$ cat src/rtl/p_to_s_pkg.sv
// Shared types and helpers for the parallel-to-serial frame converter.
package p_to_s_pkg;

    localparam int unsigned WORD_WIDTH = 32;
    localparam int unsigned CNT_WIDTH  = 16;

    typedef logic [WORD_WIDTH-1:0] word_t;
    typedef logic [CNT_WIDTH-1:0]  cnt_t;

    // Occupancy of one frame slot: empty, or holding a frame with beats still to send.
    typedef enum logic {
        IDLE = 1'b0,
        SEND = 1'b1
    } slot_state_e;

    // True when the beat counter sits on the final beat of a frame.
    function automatic logic is_last_beat(input cnt_t cnt, input int unsigned nb_beats);
        return cnt == cnt_t'(nb_beats - 1);
    endfunction

endpackage

$ cat src/rtl/p_to_s_frame_slot.sv
// One frame register with its occupancy state. Load wins over clear so that a
// slot can be emptied and refilled on the same edge.
module p_to_s_frame_slot
    import p_to_s_pkg::*;
#(
    parameter int unsigned NUM_WORDS = 32
) (
    input  logic                                 clk,
    input  logic                                 rst_n,
    input  logic                                 load,
    input  logic                                 clear,
    input  logic [0:NUM_WORDS-1][WORD_WIDTH-1:0] din,
    output logic [0:NUM_WORDS-1][WORD_WIDTH-1:0] dout,
    output slot_state_e                          state
);

    logic [0:NUM_WORDS-1][WORD_WIDTH-1:0] data_q;
    slot_state_e                          state_q;

    // Capture the frame and track whether the slot is occupied.
    always_ff @(posedge clk or negedge rst_n) begin
        if (!rst_n) begin
            data_q  <= '0;
            state_q <= IDLE;
        end else if (load) begin
            data_q  <= din;
            state_q <= SEND;
        end else if (clear) begin
            state_q <= IDLE;
        end
    end

    assign dout  = data_q;
    assign state = state_q;

endmodule

$ cat src/rtl/p_to_s_converter.sv
// Parallel-to-serial converter: accepts PARALLEL_LENGTH-word frames and emits
// them as NB_BEATS beats of SERIAL_LENGTH words, word 0 first. Two frame slots
// (ACTIVE being serialised, PENDING waiting) let frames stream back-to-back
// with no idle cycle between the last beat of one frame and beat 0 of the next.
// PARALLEL_LENGTH must be an integer multiple of SERIAL_LENGTH.
module p_to_s_converter
    import p_to_s_pkg::*;
#(
    parameter int unsigned SERIAL_LENGTH   = 1,
    parameter int unsigned PARALLEL_LENGTH = 32
) (
    input  logic                                       clk,
    input  logic                                       rst_n,
    input  logic                                       ien,
    input  logic [0:PARALLEL_LENGTH-1][WORD_WIDTH-1:0] idata,
    output logic                                       ready,
    input  logic                                       fct,
    output logic                                       oen,
    output logic [0:SERIAL_LENGTH-1][WORD_WIDTH-1:0]   odata,
    output logic                                       olast
);

    localparam int unsigned NB_BEATS = PARALLEL_LENGTH / SERIAL_LENGTH;

    typedef logic [0:PARALLEL_LENGTH-1][WORD_WIDTH-1:0] frame_t;
    typedef logic [0:SERIAL_LENGTH-1][WORD_WIDTH-1:0]   beat_t;

    // Slot interfaces
    frame_t      act_data;
    frame_t      pend_data;
    frame_t      act_din;
    slot_state_e act_state;
    slot_state_e pend_state;
    logic        act_valid;
    logic        pend_valid;
    logic        act_load;
    logic        act_clear;
    logic        pend_load;
    logic        pend_clear;

    // Control
    logic        rst_done_q;
    logic        accept;
    logic        emit;
    logic        last_beat;
    logic        act_free;

    // Beat path
    cnt_t        cnt_q;
    beat_t       beat_words;
    beat_t       odata_q;
    logic        oen_q;
    logic        olast_q;

    assign act_valid  = (act_state == SEND);
    assign pend_valid = (pend_state == SEND);

    // Held low through reset and for the edge that ends it, so ready only
    // depends on registered state and never on ien.
    always_ff @(posedge clk or negedge rst_n) begin
        if (!rst_n) begin
            rst_done_q <= 1'b0;
        end else begin
            rst_done_q <= 1'b1;
        end
    end

    assign ready = rst_done_q & ~pend_valid;

    // Slot steering: the ACTIVE slot is free on this edge when it is empty or
    // sending its final beat. A waiting PENDING frame always takes priority; a
    // new frame can only arrive while PENDING is empty, so the two never clash.
    always_comb begin
        accept     = ien & ready;
        emit       = act_valid & ~fct;
        last_beat  = emit & is_last_beat(cnt_q, NB_BEATS);
        act_free   = ~act_valid | last_beat;

        act_load   = act_free & (pend_valid | accept);
        act_din    = pend_valid ? pend_data : idata;
        act_clear  = last_beat;

        pend_load  = accept & ~act_free;
        pend_clear = act_free & pend_valid;
    end

    p_to_s_frame_slot #(
        .NUM_WORDS (PARALLEL_LENGTH)
    ) u_active (
        .clk   (clk),
        .rst_n (rst_n),
        .load  (act_load),
        .clear (act_clear),
        .din   (act_din),
        .dout  (act_data),
        .state (act_state)
    );

    p_to_s_frame_slot #(
        .NUM_WORDS (PARALLEL_LENGTH)
    ) u_pending (
        .clk   (clk),
        .rst_n (rst_n),
        .load  (pend_load),
        .clear (pend_clear),
        .din   (idata),
        .dout  (pend_data),
        .state (pend_state)
    );

    // Select the words of the current beat from the ACTIVE frame.
    always_comb begin
        beat_words = '0;
        for (int unsigned b = 0; b < NB_BEATS; b++) begin
            if (cnt_q == cnt_t'(b)) begin
                for (int unsigned w = 0; w < SERIAL_LENGTH; w++) begin
                    beat_words[w] = act_data[b * SERIAL_LENGTH + w];
                end
            end
        end
    end

    // Register the beat outputs and advance the beat counter; a stall holds
    // odata and the counter but drops oen/olast.
    always_ff @(posedge clk or negedge rst_n) begin
        if (!rst_n) begin
            cnt_q   <= '0;
            odata_q <= '0;
            oen_q   <= 1'b0;
            olast_q <= 1'b0;
        end else if (emit) begin
            odata_q <= beat_words;
            oen_q   <= 1'b1;
            olast_q <= last_beat;
            cnt_q   <= last_beat ? '0 : cnt_q + cnt_t'(1);
        end else begin
            oen_q   <= 1'b0;
            olast_q <= 1'b0;
        end
    end

    assign oen   = oen_q;
    assign odata = odata_q;
    assign olast = olast_q;

endmodule
$ cat config.mk
export PLATFORM = ihp-sg13g2
export DESIGN_NAME = p_to_s_converter
export DESIGN_NICKNAME = d
export VERILOG_FILES = /design/src/rtl/p_to_s_pkg.sv /design/src/rtl/p_to_s_frame_slot.sv /design/src/rtl/p_to_s_converter.sv
export SDC_FILE = /design/constraint.sdc
export NUM_CORES = 2
export LEC_CHECK = 0
export BUFFER_PORTS_ARGS = -buffer_cell sg13g2_buf_2
export CAP_MARGIN = 20
export CELL_PAD_IN_SITES_DETAIL_PLACEMENT = 1
export CELL_PAD_IN_SITES_GLOBAL_PLACEMENT = 1
export CORE_ASPECT_RATIO = 1.2
export CORE_MARGIN = 25
export CORE_UTILIZATION = 52
export CTS_CLUSTER_SIZE = 5
export DETAILED_ROUTE_END_ITERATION = 8
export GPL_TIMING_DRIVEN = 0
export PLACE_DENSITY_LB_ADDON = 0.1
export REMOVE_ABC_BUFFERS = 1
export SLEW_MARGIN = 25
export SYNTH_ARGS = -nofsm -noshare
export SYNTH_HDL_FRONTEND = slang
export SYNTH_SLANG_ARGS = --single-unit
$ cat constraint.sdc
create_clock -name clk -period 3.3 [get_ports clk]
set_input_delay 0.66 -clock clk [delete_from_list [all_inputs] [get_ports clk]]
set_output_delay 0.66 -clock clk [all_outputs]
set_load 0.02 [all_outputs]
==> summary.txt <==
number of global-route vias before repair: 85638
vias after detailed routing: 81887
worst hold path class: register to register
Initial DRT Pass Iterations: 5
number of standard-cell rows in the floorplan: 170
Core Footprint: 345000 sq um
leading cell type by number of instances after synthesis: dfrbpq_1
Period Utilization, post-route: 100%
pin slew with the least headroom to its limit: 1.49 ns
DIE AREA: 408000 sq um
Chip Width: 587 microns
violation count after the first detailed-route iteration: 5682
cell at the slowest stage of the critical path: nand3_1
Pins Over Slew Limit: 0
Max Fclk: 303 MHz
violated checks: fanout limit, setup timing
most used flip-flop cell after synthesis: dfrbpq_1
fin area: 213000 sq um
Req. time, crit path: 3.63 ns
kind of end point of the critical path: register
number of clock sinks: 2101
synth unique cells: 37
via/cell ratio: 7.22
overall die height: 695 microns
aggregate routed wire length: 565000 microns
ordered cell list for the critical path: buf_4, nand2b_1, buf_4, buf_8, nor2_2, and2_2, buf_4, a221oi_1, nand3_1, nor4_2, a22oi_1
TritonCTS clock tree: done
synthesis-stage register bit count: 2101
leakage dissipation: 8950 nW
number of nets with antenna violations after detailed routing: 0
share of the synthesized area in the top cell type: 57.2%
Period minus WS final: 3.30 ns
tapcell count: 0
yosys synthesis warning count: 1
clock-pin slew on the worst setup and hold paths: 0.02 ns
average routed wire per standard cell: 49.9 microns
largest cells by area after synthesis: dfrbpq_1 57%, mux2_1 11%, a21oi_1 5.3%
Crit Path Category: register to register
GRT Resource Usage Total: 17.2%
global-route wire length before repair: 782000 microns
number of levels in the clock H-tree: 6
Clock Root Buffer: buf_16
final estimated routing congestion in global placement: 0.580
max cap viols: 0
Critical Path AT: 3.63 ns
TritonCTS buffer count: 502
Syn-to-layout area delta: 18.3%
share of final-layout standard cells stronger than drive strength 1: 15.9%
RSZ-0062 raised after global routing: yes
starting density of the core: 52.2%
worst max-slew margin expressed relative to the limit: 40.6%
worst-case clock skew: 0.0169 ns
CTS Hold Buffers Added: 0
instance count of the mapped netlist: 9095
crit path setup slack, layout: -0.00120 ns
top-level I/O count: 1063
mapped cell area: 180000 sq um
pwr/cell area: 506 nW/um^2
CP startpoint kind: register
placed inst area: 188000 sq um
largest net degree at the start of global routing: 17
number of antenna violations at the first check in global routing: 56
peak ir drop on the vdd network: 0.0124 V
worst-skew pair later-pin latency: 0.48 ns
cell mode on critical path: buf_4
pins over their fanout limit: 2
maximum fanout encountered on the critical timing path: 8
number of filler cells placed in the layout: 20085
layout net count: 12325
share of synthesized area occupied by flip-flops and latches: 57.2%
DR DRC count: 0
Post-Place Setup Slack: -1.57 ns
setup TNS: -0.00120 ns
highest cell delay on the worst timing path: 0.73 ns
setup-violating endpoint count in the final report: 1
outcome: complete, but fails checks
port buffer count: 1062
residual overflow from global routing: 0
final hold violation count: 0
Total Power Consumption: 108 mW
most area-hungry cell type in the Yosys netlist: dfrbpq_1
buffer depth of the longest clock path: 4
commonest cells in the netlist: 2101 x dfrbpq_1, 1132 x nand2_1, 1059 x a21oi_1
Mapped Avg Cell Area: 19.8 sq um
placed wire-length estimate after detailed placement: 438000 microns
[state kept, by name, indices dropped and copies added, names as in the netlist, 16 cells and up]
name,flops
odata,32
cnt_q,16
u_pending.dout,1024
u_active.dout,1024
[logic make-up after synthesis]
logic type	after synthesis	share of synthesized area, %
XOR/XNOR	15	0.121
buffers and inverters	835	6.76
AND/OR/NAND/NOR	2520	11.9
AO/OA/AOI/OAI	2574	13.5
multiplexers	1049	10.6
flip-flops	2101	57.2
other	1	0.00403
[power by group]
group | switching [mW] | total, mW | internal, mW
Combinational | 12.1 | 21.4 | 9.21
Sequential | 3.71 | 53.5 | 49.8
Clock | 9.70 | 32.9 | 23.2
[layout by cell type (no fill, tap or decap), drive strengths merged, types with 22 or more instances in the layout]
cell	netlist	routed
and2	1048	1048
nor4	55	55
buf	790	3018
nor2	40	40
dfrbpq	2101	2101
nand4	80	80
mux2	1049	1049
inv	45	46
nor3	70	70
nand3	39	39
a221oi	22	22
nand2	1134	1134
a21oi	1060	1060
o21ai	1037	1037
a22oi	449	449
[through the flow]
stage / cells / util [%] / hold WS (ns)
global route: 11326 / 61.7 / 0.199
finish: 11336 / 61.7 / 0.280
CTS: 11323 / 61.7 / 0.206
floorplan: 8305 / - / 0.260
global placement: 9367 / 51.5 / 0.269
detailed placement: 10793 / 54.6 / 0.274
[timing repair]
item / in CTS / in global routing
cloned: 0 / 0
endpoints found under the setup margin: 1602 / 717
resized for setup: 140 / 50
setup buffers: 11 / 5
pin swaps: 14 / 15
[layout make-up]
cell class              count  area (sq um)  area share, %
flip-flops and latches   2101        103000           48.3
multi-input cells        6158         65200           30.6
clock buffers             530         24000           11.3
repair buffers           2488         20400           9.59
inverters                  45           252          0.118
diodes                     12          65.3         0.0307
tie cells                   1          7.26        0.00341
clock inverters             1          5.44        0.00256
[metal layers]
metal | wire length, microns | global-route usage (%) | vias up
Metal1 | - | - | 38016
Metal5 | 2050 | 0.143 | -
Metal2 | 276000 | 40.0 | 41374
Metal4 | 23800 | 0.694 | 108
Metal3 | 264000 | 28.9 | 2389
[worst max-delay path, delay by kind of cell (launching register included)]
family	cells	cell delay [ns]
AO/OA/AOI/OAI	2	0.78
buffers and inverters	4	0.66
flip-flops	1	0.32
AND/OR/NAND/NOR	5	1.38
[worst paths after layout]
kind                                         start                   to  slack, ns  depth (start not counted)
worst max-delay path                      cnt_q[2]             odata[9]     -0.001                         11
worst min-delay path            u_active.dout[459]   u_active.dout[459]       0.28                          2
worst max register to register            cnt_q[2]             odata[9]     -0.001                         11
worst min register to register  u_active.dout[459]   u_active.dout[459]       0.28                          2
max in group asynchronous                    rst_n  u_pending.dout[313]       0.59                          8
min in group asynchronous                    rst_n  u_pending.dout[998]       1.20                          4
No activity file was read; power rests on OpenSTA's default activity.
